[src/rtl/vga_timing_pkg.sv]
`default_nettype none
// ============================================================================
// Module   : vga_timing_pkg
// Purpose  : Shared counter width, counter type, 640x480@60 default timing
//            constants and helpers that derive the per-axis totals.
// Ports    : none (package)
// Revision : 1.0 - initial release
// ============================================================================
package vga_timing_pkg;

  localparam int CTR_W   = 12;
  localparam int CTR_MAX = (1 << CTR_W) - 1;

  typedef logic [CTR_W-1:0] ctr_t;

  // 640x480 @ 60 Hz, 25.175 MHz nominal pixel rate
  localparam int DEF_H_ACTIVE = 640;
  localparam int DEF_H_FP     = 16;
  localparam int DEF_H_SYNC   = 96;
  localparam int DEF_H_BP     = 48;
  localparam int DEF_V_ACTIVE = 480;
  localparam int DEF_V_FP     = 10;
  localparam int DEF_V_SYNC   = 2;
  localparam int DEF_V_BP     = 33;

  function automatic int axis_total(int active, int fp, int sync, int bp);
    return active + fp + sync + bp;
  endfunction

  function automatic int h_total(int active, int fp, int sync, int bp);
    return axis_total(active, fp, sync, bp);
  endfunction

  function automatic int v_total(int active, int fp, int sync, int bp);
    return axis_total(active, fp, sync, bp);
  endfunction

endpackage
`default_nettype wire

[src/rtl/vga_axis_ctr.sv]
`default_nettype none
// ============================================================================
// Module   : vga_axis_ctr
// Purpose  : One raster axis (horizontal or vertical). Counts 0..TOTAL-1 when
//            stepped, flags the terminal count and produces a registered sync
//            derived from the next-state count so it lines up with count.
// Ports    : clk, rst_n (async, active-low), step  - inputs
//            count       - current position (flop)
//            wrap        - count is at TOTAL-1 (combinational, unqualified)
//            sync        - sync level for the current count (flop)
//            active_next - next-state count lies in the active region
// Revision : 1.0 - initial release
// ============================================================================
module vga_axis_ctr
  import vga_timing_pkg::*;
#(
  parameter int ACTIVE   = DEF_H_ACTIVE,
  parameter int FP       = DEF_H_FP,
  parameter int SYNC     = DEF_H_SYNC,
  parameter int BP       = DEF_H_BP,
  parameter bit SYNC_POL = 1'b0
) (
  input  logic clk,
  input  logic rst_n,
  input  logic step,
  output ctr_t count,
  output logic wrap,
  output logic sync,
  output logic active_next
);

  localparam int   TOTAL      = axis_total(ACTIVE, FP, SYNC, BP);
  localparam ctr_t LAST       = ctr_t'(TOTAL - 1);
  localparam ctr_t SYNC_FIRST = ctr_t'(ACTIVE + FP);
  localparam ctr_t SYNC_LAST  = ctr_t'(ACTIVE + FP + SYNC - 1);
  localparam ctr_t ACTIVE_END = ctr_t'(ACTIVE);

  ctr_t count_next;
  logic in_sync;
  logic sync_next;

  assign wrap = (count == LAST);

  always_comb begin
    count_next = count;
    if (step) begin
      count_next = wrap ? '0 : count + ctr_t'(1);
    end
  end

  // Decoding the next-state count keeps sync/active aligned with the count
  // value that will be presented alongside them after the edge.
  assign in_sync     = (count_next >= SYNC_FIRST) && (count_next <= SYNC_LAST);
  assign sync_next   = in_sync ? SYNC_POL : ~SYNC_POL;
  assign active_next = (count_next < ACTIVE_END);

  always_ff @(posedge clk or negedge rst_n) begin
    if (!rst_n) begin
      count <= '0;
      sync  <= ~SYNC_POL;
    end else begin
      count <= count_next;
      sync  <= sync_next;
    end
  end

endmodule
`default_nettype wire

[src/rtl/vga_timing_gen.sv]
`default_nettype none
// ============================================================================
// Module   : vga_timing_gen
// Purpose  : Raster timing generator (default 640x480 @ 60 Hz). Produces the
//            pixel/line counters plus h_sync, v_sync, video_on and a
//            one-cycle frame_start pulse, all as flop outputs aligned with
//            the counters. h_sync/v_sync come straight from flops because
//            v_sync is used as a clock downstream.
// Ports    : rfr_clk     - pixel/system clock
//            reset_n     - asynchronous active-low reset
//            pix_en      - pixel-rate enable, counters advance only when 1
//            pixel_cnt   - horizontal position 0..H_TOTAL-1
//            line_cnt    - vertical position 0..V_TOTAL-1
//            h_sync      - horizontal sync, SYNC_POL-active
//            v_sync      - vertical sync, SYNC_POL-active
//            video_on    - inside the visible region
//            frame_start - one enabled cycle on wrap to (0,0)
// Options  : VGA_SYNC_DELAY_EN - adds one pix_en-qualified register stage on
//            h_sync, v_sync and video_on to match a registered colour path.
// Revision : 1.0 - initial release
// ============================================================================
module vga_timing_gen
  import vga_timing_pkg::*;
#(
  parameter int H_ACTIVE = DEF_H_ACTIVE,
  parameter int H_FP     = DEF_H_FP,
  parameter int H_SYNC   = DEF_H_SYNC,
  parameter int H_BP     = DEF_H_BP,
  parameter int V_ACTIVE = DEF_V_ACTIVE,
  parameter int V_FP     = DEF_V_FP,
  parameter int V_SYNC   = DEF_V_SYNC,
  parameter int V_BP     = DEF_V_BP,
  parameter int SYNC_POL = 0
) (
  input  logic rfr_clk,
  input  logic reset_n,
  input  logic pix_en,
  output ctr_t pixel_cnt,
  output ctr_t line_cnt,
  output logic h_sync,
  output logic v_sync,
  output logic video_on,
  output logic frame_start
);

  localparam int H_TOTAL  = h_total(H_ACTIVE, H_FP, H_SYNC, H_BP);
  localparam int V_TOTAL  = v_total(V_ACTIVE, V_FP, V_SYNC, V_BP);
  localparam bit SYNC_ACT = (SYNC_POL != 0);

  if ((H_TOTAL > CTR_MAX) || (V_TOTAL > CTR_MAX)) begin : g_total_range_err
    $error("vga_timing_gen: H_TOTAL/V_TOTAL exceed 12-bit counter range");
  end

  logic h_wrap;
  logic v_wrap;
  logic h_sync_q;
  logic v_sync_q;
  logic h_act_next;
  logic v_act_next;
  logic v_step;
  logic video_on_q;
  logic frame_start_q;

  // The line counter only moves on the enabled edge that wraps the pixel
  // counter, so v_sync can only change together with pixel_cnt -> 0.
  assign v_step = pix_en & h_wrap;

  vga_axis_ctr #(
    .ACTIVE   (H_ACTIVE),
    .FP       (H_FP),
    .SYNC     (H_SYNC),
    .BP       (H_BP),
    .SYNC_POL (SYNC_ACT)
  ) u_h_ctr (
    .clk         (rfr_clk),
    .rst_n       (reset_n),
    .step        (pix_en),
    .count       (pixel_cnt),
    .wrap        (h_wrap),
    .sync        (h_sync_q),
    .active_next (h_act_next)
  );

  vga_axis_ctr #(
    .ACTIVE   (V_ACTIVE),
    .FP       (V_FP),
    .SYNC     (V_SYNC),
    .BP       (V_BP),
    .SYNC_POL (SYNC_ACT)
  ) u_v_ctr (
    .clk         (rfr_clk),
    .rst_n       (reset_n),
    .step        (v_step),
    .count       (line_cnt),
    .wrap        (v_wrap),
    .sync        (v_sync_q),
    .active_next (v_act_next)
  );

  // frame_start is computed from the current terminal counts so it is set in
  // the same cycle the counters read (0,0); a held cycle clears it.
  always_ff @(posedge rfr_clk or negedge reset_n) begin
    if (!reset_n) begin
      video_on_q    <= 1'b0;
      frame_start_q <= 1'b0;
    end else begin
      video_on_q    <= h_act_next & v_act_next;
      frame_start_q <= pix_en & h_wrap & v_wrap;
    end
  end

  assign frame_start = frame_start_q;

`ifdef VGA_SYNC_DELAY_EN
  logic h_sync_d;
  logic v_sync_d;
  logic video_on_d;

  always_ff @(posedge rfr_clk or negedge reset_n) begin
    if (!reset_n) begin
      h_sync_d   <= ~SYNC_ACT;
      v_sync_d   <= ~SYNC_ACT;
      video_on_d <= 1'b0;
    end else if (pix_en) begin
      h_sync_d   <= h_sync_q;
      v_sync_d   <= v_sync_q;
      video_on_d <= video_on_q;
    end
  end

  assign h_sync   = h_sync_d;
  assign v_sync   = v_sync_d;
  assign video_on = video_on_d;
`else
  assign h_sync   = h_sync_q;
  assign v_sync   = v_sync_q;
  assign video_on = video_on_q;
`endif

endmodule
`default_nettype wire
[config.mk]
export PLATFORM = ihp-sg13g2
export DESIGN_NAME = vga_timing_gen
export DESIGN_NICKNAME = d
export VERILOG_FILES = /design/src/rtl/vga_timing_pkg.sv /design/src/rtl/vga_axis_ctr.sv /design/src/rtl/vga_timing_gen.sv
export SDC_FILE = /design/constraint.sdc
export NUM_CORES = 1
export LEC_CHECK = 0
export CELL_PAD_IN_SITES_DETAIL_PLACEMENT = 2
export CELL_PAD_IN_SITES_GLOBAL_PLACEMENT = 2
export CORE_MARGIN = 24
export CORE_UTILIZATION = 41
export CTS_CLUSTER_SIZE = 5
export DETAILED_ROUTE_END_ITERATION = 16
export DONT_BUFFER_PORTS = 1
export GPL_ROUTABILITY_DRIVEN = 0
export PLACE_DENSITY = 0.79
export SYNTH_ARGS = -nofsm -noshare
export SYNTH_HDL_FRONTEND = slang
export SYNTH_HIERARCHICAL = 1
export SYNTH_SLANG_ARGS = --single-unit
[constraint.sdc]
create_clock -name rfr_clk -period 1.9 [get_ports rfr_clk]
set_input_delay 0.19 -clock rfr_clk [delete_from_list [all_inputs] [get_ports rfr_clk]]
set_output_delay 0.19 -clock rfr_clk [all_outputs]
set_load 0.1 [all_outputs]
Word level (Yosys, flattened, before mapping):

Index checks and enable logic that the tools add are counted.

* reductions and logical operators: 2
* mux-type cells: 6
* eq/ne operators: 2
* $mul: 0
* shift operators: 0
* bitwise operators: 3
* divide/modulo/power cells: 0
* magnitude comparators: 6
* $add $sub $neg: 2

Operators with widths (number)
* 12-bit two-way mux: 4
* 12-bit by 1-bit adder with 12-bit output (second input constant): 2
* 12-bit by 10-bit equality test with 1-bit output (second input constant): 2
* 12-bit by 10-bit greater-or-equal comparator with 1-bit output (second input constant): 1
* 12-bit by 9-bit greater-or-equal comparator with 1-bit output (second input constant): 1
* 12-bit by 10-bit <= comparator with 1-bit output (second input constant): 1
* 12-bit by 9-bit <= comparator with 1-bit output (second input constant): 1
* 12-bit by 10-bit < comparator with 1-bit output (second input constant): 1
* 12-bit by 9-bit < comparator with 1-bit output (second input constant): 1
* 1-bit bitwise AND: 3
* 1-bit logical AND: 2
* 1-bit two-way mux: 2

* memory bits (writable): 0
* bits in read-only memories: 0
* input bits: 3
* bits in registers: 28
* latch bits: 0
* memories: 0
* output and inout port bits: 28
* word-level logic and storage cells: 27

Longest topological paths before layout:

Gate-level depths: netlist of run 1.

* depth after elaboration: 6
* depth in mapped cells: 9
* mapped depth without buffers: 9

By module:

The synthesis of run 1 kept the hierarchy.

By module, submodules not included
* vga_axis_ctr at u_v_ctr: seq. area each 636.9 sq um, times used 1, area each 1233.8 sq um, cells each 70
* vga_axis_ctr at u_h_ctr: seq. area each 636.9 sq um, times used 1, area each 1193.9 sq um, cells each 68
* vga_timing_gen: seq. area each 98.0 sq um, times used 1, area each 128.8 sq um, cells each 5

Worst setup path after synthesis of run 1:

No wires, ideal clock.

* path type: register -> register
* start point: register u_h_ctr.count[5]
* end point: register video_on_q, in the netlist video_on
* library setup time: 0.116 ns
* cell stages (with the launch flop): 10
* clock period less this slack: 1.747 ns
* arrival: 1.631 ns
* buffers on the path: 0
* path slack: 0.153 ns
* required time: 1.784 ns
* cells stage by stage: dfrbpq_1 > nor3_1 > nand4_1 > nor2_1 > and2_1 > nand2_1 > nor4_1 > a221oi_1 > a21oi_1 > and2_1

* cells in the longest elaborated chain, start to end: 5
* elaborated cells between the ends (all ways): 9
* classes of those cells: 1 x add/sub; 2 x order compare; 1 x eq/ne; 3 x mux; 2 x bitwise

RTL lines
* start, declared: line vga_axis_ctr.sv:26 `output ctr_t count,`
* start signal, assigned: line vga_axis_ctr.sv:62 `count <= count_next;`
* 12-bit by 10-bit equality test with 1-bit output: line vga_axis_ctr.sv:42 `assign wrap = (count == LAST);`
* via h_wrap: line vga_timing_gen.sv:54 `logic h_wrap;`
* 1-bit bitwise AND: line vga_timing_gen.sv:66 `assign v_step = pix_en & h_wrap;`
* via v_step: line vga_timing_gen.sv:60 `logic v_step;`
* 12-bit two-way mux: line vga_axis_ctr.sv:46 `if (step) begin`
* 12-bit by 9-bit < comparator with 1-bit output: line vga_axis_ctr.sv:55 `assign active_next = (count_next < ACTIVE_END);`
* via v_act_next: line vga_timing_gen.sv:59 `logic v_act_next;`
* 1-bit bitwise AND: line vga_timing_gen.sv:107 `video_on_q <= h_act_next & v_act_next;`
* end signal, assigned: line vga_timing_gen.sv:107
* end, declared: line vga_timing_gen.sv:61 `logic video_on_q;`

The timed path passes the listed nets, and every way through them passes these cells.

Final worst setup path of run 1:

* start point: register u_h_ctr.count[6]
* end point: register u_h_ctr.sync

* cells in the longest elaborated chain, start to end: 6
* elaborated cells between the ends (all ways): 8
* classes of those cells: 1 x add/sub; 2 x order compare; 1 x eq/ne; 3 x mux; 1 x reduce/logical

RTL lines
* 12-bit by 1-bit adder with 12-bit output or 12-bit by 10-bit equality test with 1-bit output (tied branches): line vga_axis_ctr.sv:47, vga_axis_ctr.sv:42
* 12-bit two-way mux: line vga_axis_ctr.sv:47 `count_next = wrap ? '0 : count + ctr_t'(1);`
* 12-bit two-way mux *: line vga_axis_ctr.sv:46
* 12-bit by 10-bit greater-or-equal comparator with 1-bit output or 12-bit by 10-bit <= comparator with 1-bit output (tied branches): line vga_axis_ctr.sv:53 `assign in_sync = (count_next >= SYNC_FIRST) && (count_next <= SYNC_LAST);`
* 1-bit logical AND *: line vga_axis_ctr.sv:53
* 1-bit two-way mux *: line vga_axis_ctr.sv:54 `assign sync_next = in_sync ? SYNC_POL : ~SYNC_POL;`
* end signal, assigned: line vga_axis_ctr.sv:60 `sync <= ~SYNC_POL;`
* end signal, assigned: line vga_axis_ctr.sv:63 `sync <= sync_next;`
* end, declared: line vga_axis_ctr.sv:28 `output logic sync,`

Mark *: on every way between the ends. The rest lies on a longest branch, timed or not.

==> impl_metrics.tcl, run 1 <==
set metrics [dict create \
    status "complete, no violations" \
    root_buffer "buf_4" \
    final_cell_area_um2 2840 \
    htreeDepth 2 \
    final-hold-violation-count 0 \
    io_buffers 0 \
    fin_crit_ns 1.67 \
    slowest_stage "buf_1" \
    clk_latency_ns 0.20 \
    synth_area_um2 2560 \
    crit_type "reg -> reg" \
    ios 31 \
    slowest_delay_ns 0.40 \
    die_w_um 127 \
    grt_pass1_vias 1276 \
    grt_start_max_net_pins 29 \
    tritoncts "built" \
    drv_cap 0 \
    r2r_start "u_h_ctr/count[6]$_DFF_PN0_" \
    min_delay_path_depth 1 \
    fillerInstances 387 \
    setup_slack_ns 0.231 \
    drive_above_1_share_pct 7.39 \
    setup_viol 0 \
    die_area_um2 16100 \
    seq_area_frac_synth_pct 53.7 \
    drtAntennaViolNets 0 \
    placed_area_um2 2750 \
    overflow 0 \
    worstHoldStart "pix_en" \
    yosys.area.top_type "dfrbpq_1" \
    n_tap_cell 0 \
    post_drt_wl_per_cell_um 32.1 \
    num_rows 20 \
    hp-class "in -> reg" \
    syn_nets 146 \
    path_cells "buf_1 -> and4_1 -> nand4_1 -> buf_1 -> o21ai_1 -> a21oi_1 -> nor4_2" \
    totalWireLength_um 5640 \
    ys_seq_elements 28 \
    synthesis.instances 143 \
    regToRegSetupSlack_ns 0.23 \
    cts.reportedPaths.clkPinSlew_ns 0.05 \
    worst_pin_slew_ns 0.543 \
    final-seq-area_um2 1370 \
    postSynthAreaPerCell_um2 17.9 \
    finalNetCount 181 \
    endpoint_kind "flip-flop" \
    cp.arrival_ns 1.73 \
    synth.distinct_cells 24 \
    num_antenna_cells 0 \
    cp_data_required_time_ns 1.96 \
    clkSinkCount 28 \
    cpMostUsedCell "buf_1" \
    multi_input_area_um2 1140 \
    layout_commonest_cell "dfrbpq_1" \
    antenna_found_initial 0 \
    p_leak_nw 199 \
    final_cell_mix "dfrbpq_1, buf_1, nand2_1, xnor2_1" \
    yosys_warnings 5 \
    slew_violations 0 \
    pre_cts_ws_ns 0.0848 \
    firstDrtPassIters 4 \
    drcViolationCount 0 \
    initial_core_util_pct 43.0 \
    cts-hold-fix-buffers 0 \
    startpoint_type "flip-flop" \
    rsz0062_at_grt "false" \
    final.setup_skew_ns 0.00275 \
    synth.top_cell.area_share_pct 53.7 \
    min_to "u_h_ctr/count[0]$_DFF_PN0_" \
    numCtsBuffers 5 \
    place_hpwl_um 4350 \
    reg2reg_depth 7 \
    finalSetupTns_ns 0 \
    pwr_density_cell_nw_per_um2 540 \
    grt_pass1_wl_um 8830 \
    vias 1150 \
    grtUsageTotal_pct 4.98 \
    slew_headroom_pct 78.3 \
    critPathMaxFanout 6 \
    fp.coreArea_um2 5950 \
    synth_area_leaders "dfrbpq_1, xnor2_1, nand2_1" \
    peakVddDrop_uv 12700 \
    cts_max_path_buffers 2 \
    drv_fanout 0 \
    dieHeight_um 127 \
    area_growth_pct 11.1 \
    worst_r2r_endpoint "u_h_ctr/sync$_DFF_PN1_" \
    clock.fmax_mhz 599 \
    via_per_inst 6.53 \
    drt_iter0_markers 63 \
    period_share_pct 87.8 \
]
## routing by layer
layer	up-vias	global-route usage [%]	wire length (um)
Metal1	600	-	-
Metal2	542	13.0	3250
Metal3	8	7.36	2320
Metal4	0	0.263	75
Metal5	-	0	0
## registers in the layout, indices dropped and copies added, names as in the netlist
| name | count |
|---|---|
| frame_start | 1 |
| u_h_ctr/sync | 1 |
| u_v_ctr/count | 12 |
| video_on | 1 |
| u_h_ctr/count | 12 |
| u_v_ctr/sync | 1 |
## cell usage after synthesis
cell type / number
dfrbpq_1: 28
nand2_1: 15
xnor2_1: 14
nand4_1: 10
nor2_1: 10
nand3_1: 8
o21ai_1: 8
inv_1: 7
a21oi_1: 6
nor3_1: 6
xor2_1: 5
and3_1: 4
nand2b_1: 4
and2_1: 3
and4_1: 3
nor4_1: 3
nor4_2: 2
a221oi_1: 1
buf_2: 1
mux2_1: 1
nor2_2: 1
nor2b_1: 1
nor3_2: 1
or4_1: 1
## critical path, delay by kind of cell, from the launching register on
| kind | cells | cell delay, ns |
|---|---|---|
| buffers and inverters | 2 | 0.57 |
| AO/OA/AOI/OAI | 2 | 0.21 |
| flip-flops | 1 | 0.19 |
| AND/OR/NAND/NOR | 3 | 0.55 |
## through the flow
step | power [W] | utilization [%] | hold WS, ns | instances
global route | 0.00159 | 47.7 | 0.0754 | 176
CTS | 0.00155 | 47.3 | 0.0716 | 174
detailed placement | 0.00133 | 46.1 | 0.282 | 169
floorplan | 0.00125 | - | 0.263 | 143
finish | 0.00153 | 47.7 | 0.0718 | 176
global placement | 0.00132 | 46.1 | 0.271 | 169
## worst max path at each step
stage	slack, ns	start	endpoint	cells after the start
6_report	0.23	u_h_ctr/count[6]$_DFF_PN0_	u_h_ctr/sync$_DFF_PN1_	7
5_1_grt	0.02	u_h_ctr/count[5]$_DFF_PN0_	video_on$_DFF_PN0_	10
4_1_cts	0.07	u_h_ctr/count[6]$_DFF_PN0_	video_on$_DFF_PN0_	9
3_5_place_dp	0.08	u_h_ctr/count[6]$_DFF_PN0_	video_on$_DFF_PN0_	9
3_3_place_gp	0.11	u_h_ctr/count[5]$_DFF_PN0_	video_on$_DFF_PN0_	9
2_1_floorplan	0.15	u_h_ctr/count[5]$_DFF_PN0_	video_on$_DFF_PN0_	9
## layout make-up
type                    count  area share, %
clock buffers               5           2.56
inverters                   7           1.41
multi-input cells         107           40.2
repair buffers             29           7.54
flip-flops and latches     28           48.3
## logic make-up after synthesis
kind of cell    after synthesis  share of synthesized area [%]
simple gates                 72                           27.5
buf+inv                       8                           1.85
compound gates               15                           5.54
flops                        28                           53.7
xor+xnor                     19                           10.8
mux                           1                          0.710
## power breakdown
part | internal [W] | switching (W)
registers | 0.000885 | 0.0000283
clock network | 0.0000975 | 0.000121
logic | 0.0000653 | 0.000334
## timing repair
item / in CTS / in global routing
resized for setup: 0 / 2
setup buffers: 0 / 2
endpoints found under the setup margin: 0 / 3
Note: power is estimated with default switching activity, not from simulation.
==> run 2: changes to the inputs <==
Settings changed: PLACE_DENSITY 0.79 to default, PLACE_DENSITY_LB_ADDON from default to 0.1.
==> impl_metrics.tcl, run 2 (same netlist as run 1, synthesis figures left out) <==
set metrics [dict create \
    status "complete, no violations" \
    num_rows 20 \
    numCtsBuffers 5 \
    grt_start_max_net_pins 29 \
    placed_area_um2 2740 \
    die_w_um 127 \
    busiest_layer "Metal2" \
    final.setup_skew_ns 0.00295 \
    grtUsageTotal_pct 4.68 \
    htreeDepth 2 \
    top_regs "u_h_ctr/count: 12 flops, u_v_ctr/count: 12 flops" \
    metal2_usage_pct 11.5 \
    cp.arrival_ns 1.80 \
    p_leak_nw 201 \
    drtAntennaViolNets 0 \
    cts_resized 0 \
    tritoncts "built" \
    endpoint_kind "flip-flop" \
    cts_max_path_buffers 2 \
    firstDrtPassIters 4 \
    finalSetupTns_ns 0 \
    final_cell_area_um2 2840 \
    cts-hold-fix-buffers 0 \
    peakVddDrop_uv 5830 \
    drt_iter0_markers 52 \
    final_cell_mix "buf_1, dfrbpq_1, nand2_1" \
    post_drt_wl_per_cell_um 30.1 \
    area_growth_pct 11.0 \
    setup_viol 0 \
    slew_violations 0 \
    grt_pass1_vias 1224 \
    rsz0062_at_grt "false" \
    fin_crit_ns 1.72 \
    clkSinkCount 28 \
    worst_pin_slew_ns 0.542 \
    final-seq-area_um2 1370 \
    period_share_pct 90.4 \
    cts.reportedPaths.clkPinSlew_ns 0.05 \
    crit_type "reg -> reg" \
    slowest_delay_ns 0.24 \
    critical_path_buf_inv_count 0 \
    cp_data_required_time_ns 1.98 \
    totalWireLength_um 5330 \
    via_per_inst 6.30 \
    grt_pass1_wl_um 8420 \
    antenna_found_initial 0 \
    drive_above_1_share_pct 5.08 \
    grtUsagemetal4_pct 0 \
    vias 1115 \
    hp-class "in -> reg" \
    ios 31 \
    final-hold-violation-count 0 \
    n_tap_cell 0 \
    slowest_stage "nand4_1" \
    clock.fmax_mhz 582 \
    startpoint_type "flip-flop" \
    place_hpwl_um 4160 \
    dp_cells 169 \
    die_area_um2 16100 \
    initial_core_util_pct 43.0 \
    cts_setup_buffers 0 \
    finalNetCount 182 \
    multi_input_area_um2 1140 \
    whs_ns 0.0629 \
    drcViolationCount 0 \
    io_buffers 0 \
    clk_latency_ns 0.20 \
    finalNonFillerCells 177 \
    fp.coreArea_um2 5950 \
    overflow 0 \
    gr-usage-metal3_pct 7.63 \
    slew_headroom_pct 78.4 \
    critPathMaxFanout 7 \
    drv_fanout 0 \
    path_cells "nor2_1 -> nand4_1 -> nor2_1 -> and2_1 -> nand2_1 -> nor4_1 -> a221oi_1 -> a21oi_1 -> and2_1" \
    layout_commonest_cell "buf_1" \
    num_antenna_cells 0 \
    pwr_density_cell_nw_per_um2 538 \
    path_delay_family "simple AND/OR/NAND/NOR gates" \
    root_buffer "buf_4" \
    drv_cap 0 \
    fillerInstances 378 \
    dieHeight_um 127 \
    final_util_pct 47.7 \
]
## run 2: cell count changes in the layout (fill, tap and decap cells not counted), sizes merged
cell  change
buf       +1
## run 2: path summary, 6_finish.rpt
| kind | from | endpoint | cells after the start | slack [ns] |
|---|---|---|---|---|
| min in group asynchronous | reset_n | u_v_ctr/count[10]$_DFF_PN0_ | 0 | 0.09 |
| max in group asynchronous | reset_n | u_v_ctr/count[2]$_DFF_PN0_ | 0 | 1.78 |
| worst min-delay path | pix_en | u_h_ctr/count[0]$_DFF_PN0_ | 1 | 0.06 |
| worst min register to register | u_v_ctr/count[4]$_DFF_PN0_ | u_v_ctr/count[4]$_DFF_PN0_ | 1 | 0.35 |
| worst max-delay path | u_h_ctr/count[10]$_DFF_PN0_ | video_on$_DFF_PN0_ | 9 | 0.18 |
| worst max register to register | u_h_ctr/count[10]$_DFF_PN0_ | video_on$_DFF_PN0_ | 9 | 0.18 |
## run 2: power by group
group / switching, W / internal (W)
clock: 0.000122 / 0.0000975
combinational: 0.000330 / 0.0000653
sequential: 0.0000263 / 0.000885
total: 0.000478 / 0.00105
## run 2: area by class of cell
class	count	area share (%)
repair buffers	30	7.67
clock buffers	5	2.56
flip-flops and latches	28	48.3
multi-input cells	107	40.1
inverters	7	1.34
## run 2: per-stage QoR
stage               worst slack (ns)  total power (W)
floorplan                      0.153          0.00125
global placement               0.209          0.00131
detailed placement             0.182          0.00132
CTS                            0.159          0.00154
global route                 0.00141          0.00158
finish                         0.182          0.00153
## run 2: layer usage
layer / vias up / routed length, um
Metal2: 520 / 2810
Metal1: 595 / -
Metal3: 0 / 2520
Metal5: - / 0
Metal4: 0 / 0
==> run 3: changes to the inputs <==
Settings changed: HOLD_SLACK_MARGIN from default to 0.12.
==> impl_metrics.tcl, run 3 (same netlist as run 1, synthesis figures left out) <==
set metrics [dict create \
    status "complete, no violations" \
    num_rows 20 \
    cp.arrival_ns 1.79 \
    placed_area_um2 2740 \
    drt_iter0_markers 60 \
    switching_power_w 0.000489 \
    pre_cts_ws_ns 0.182 \
    finalNetCount 190 \
    finalSetupTns_ns 0 \
    area_growth_pct 14.3 \
    setup_slack_ns 0.166 \
    vias 1174 \
    final_cell_area_um2 2920 \
    tritoncts "built" \
    whs_ns 0.129 \
    clkSinkCount 28 \
    final_cell_mix "buf_1, dfrbpq_1, nand2_1" \
    power_frac_clock_pct 14.2 \
    rsz0062_at_grt "false" \
    startpoint_type "flip-flop" \
    clock.fmax_mhz 577 \
    period_share_pct 91.3 \
    final.setup_skew_ns 0.00333 \
    pwr_density_cell_nw_per_um2 527 \
    critPathMaxFanout 6 \
    cts.reportedPaths.clkPinSlew_ns 0.05 \
    via_per_inst 6.35 \
    top_regs "u_h_ctr/count: 12 flops, u_v_ctr/count: 12 flops" \
    io_buffers 0 \
    drtAntennaViolNets 0 \
    n_tap_cell 0 \
    ios 31 \
    cts_resized 0 \
    switching_share_pct 31.7 \
    worst_pin_slew_ns 0.543 \
    intPower_w 0.00105 \
    hp-class "in -> reg" \
    drcViolationCount 0 \
    cp_data_required_time_ns 1.95 \
    initial_core_util_pct 43.0 \
    endpoint_kind "flip-flop" \
    root_buffer "buf_4" \
    grtUsageTotal_pct 4.75 \
    peakVddDrop_uv 5970 \
    clk_latency_ns 0.20 \
    slew_headroom_pct 78.4 \
    post_drt_wl_per_cell_um 30.6 \
    firstDrtPassIters 4 \
    pwr-share-comb_pct 26.7 \
    die_w_um 127 \
    grt_pass1_wl_um 8530 \
    grt_pass1_vias 1242 \
    place_hpwl_um 4160 \
    slew_violations 0 \
    totalWireLength_um 5660 \
    drv_cap 0 \
    setup_viol 0 \
    numCtsBuffers 5 \
    num_antenna_cells 0 \
    dieHeight_um 127 \
    die_area_um2 16100 \
    crit_type "reg -> reg" \
    fin_crit_ns 1.73 \
    drv_fanout 0 \
    antenna_found_initial 0 \
    fp.coreArea_um2 5950 \
    layout_commonest_cell "buf_1" \
    p_leak_nw 197 \
    overflow 0 \
    final_util_pct 49.1 \
    final-hold-violation-count 0 \
    grt_start_max_net_pins 29 \
    drive_above_1_share_pct 4.86 \
    cts_max_path_buffers 2 \
    power_frac_seq_pct 59.0 \
    htreeDepth 2 \
]
run 3: per-stage QoR:
stage          total power [W]  instances
4_1_cts                0.00155        177
3_3_place_gp           0.00131        169
3_5_place_dp           0.00132        169
5_1_grt                0.00160        185
2_1_floorplan          0.00125        143
6_report               0.00154        185
run 3: final cells by class:
cell class | count | area, um2
multi-input cells | 107 | 1140
fillers | 370 | 3030
repair buffers | 38 | 303
clock buffers | 5 | 72.6
flip-flops and latches | 28 | 1370
inverters | 7 | 38.1
run 3: power groups by stage:
stage / sequential [W] / clock, W / combinational [W]
6_report: 0.000910 / 0.000219 / 0.000412
4_1_cts: 0.000911 / 0.000227 / 0.000413
5_1_grt: 0.000914 / 0.000246 / 0.000437
3_5_place_dp: 0.000922 / 0 / 0.000400
2_1_floorplan: 0.00118 / 0 / 0.0000693
3_3_place_gp: 0.000920 / 0 / 0.000392
run 3: timing repair:
action | CTS | global route
setup buffers | 0 | 3
hold buffers | 3 | 0
endpoints found under the hold margin | 31 | 0
endpoints found under the setup margin | 0 | 1
run 3: critical path, cell delays in order, from the launching register on:
cell and delay, ns:
dfrbpq_1 0.19, buf_1 0.41, and4_1 0.28, nand4_1 0.12, buf_1 0.18, o21ai_1 0.14
a21oi_1 0.09, nor4_2 0.17
run 3: path summary, 6_finish.rpt:
kind | from | to | slack [ns] | cells past startpoint
setup / recovery | u_h_ctr/count[6]$_DFF_PN0_ | u_h_ctr/sync$_DFF_PN1_ | 0.17 | 7
hold / removal | pix_en | u_h_ctr/count[3]$_DFF_PN0_ | 0.13 | 2
setup reg to reg | u_h_ctr/count[6]$_DFF_PN0_ | u_h_ctr/sync$_DFF_PN1_ | 0.17 | 7
hold reg to reg | u_v_ctr/count[4]$_DFF_PN0_ | u_v_ctr/count[4]$_DFF_PN0_ | 0.35 | 1
max in group asynchronous | reset_n | u_v_ctr/count[0]$_DFF_PN0_ | 0.97 | 3
min in group asynchronous | reset_n | u_v_ctr/count[4]$_DFF_PN0_ | 0.82 | 3
run 3: layer usage:
layer | routed length (um) | global-route usage [%] | vias up | part of all wire [%]
Metal5 | 0 | 0 | - | 0
Metal4 | 21 | 0 | 0 | 0.37
Metal3 | 2600 | 7.81 | 10 | 46
Metal2 | 3030 | 11.6 | 552 | 54
Metal1 | - | - | 612 | -
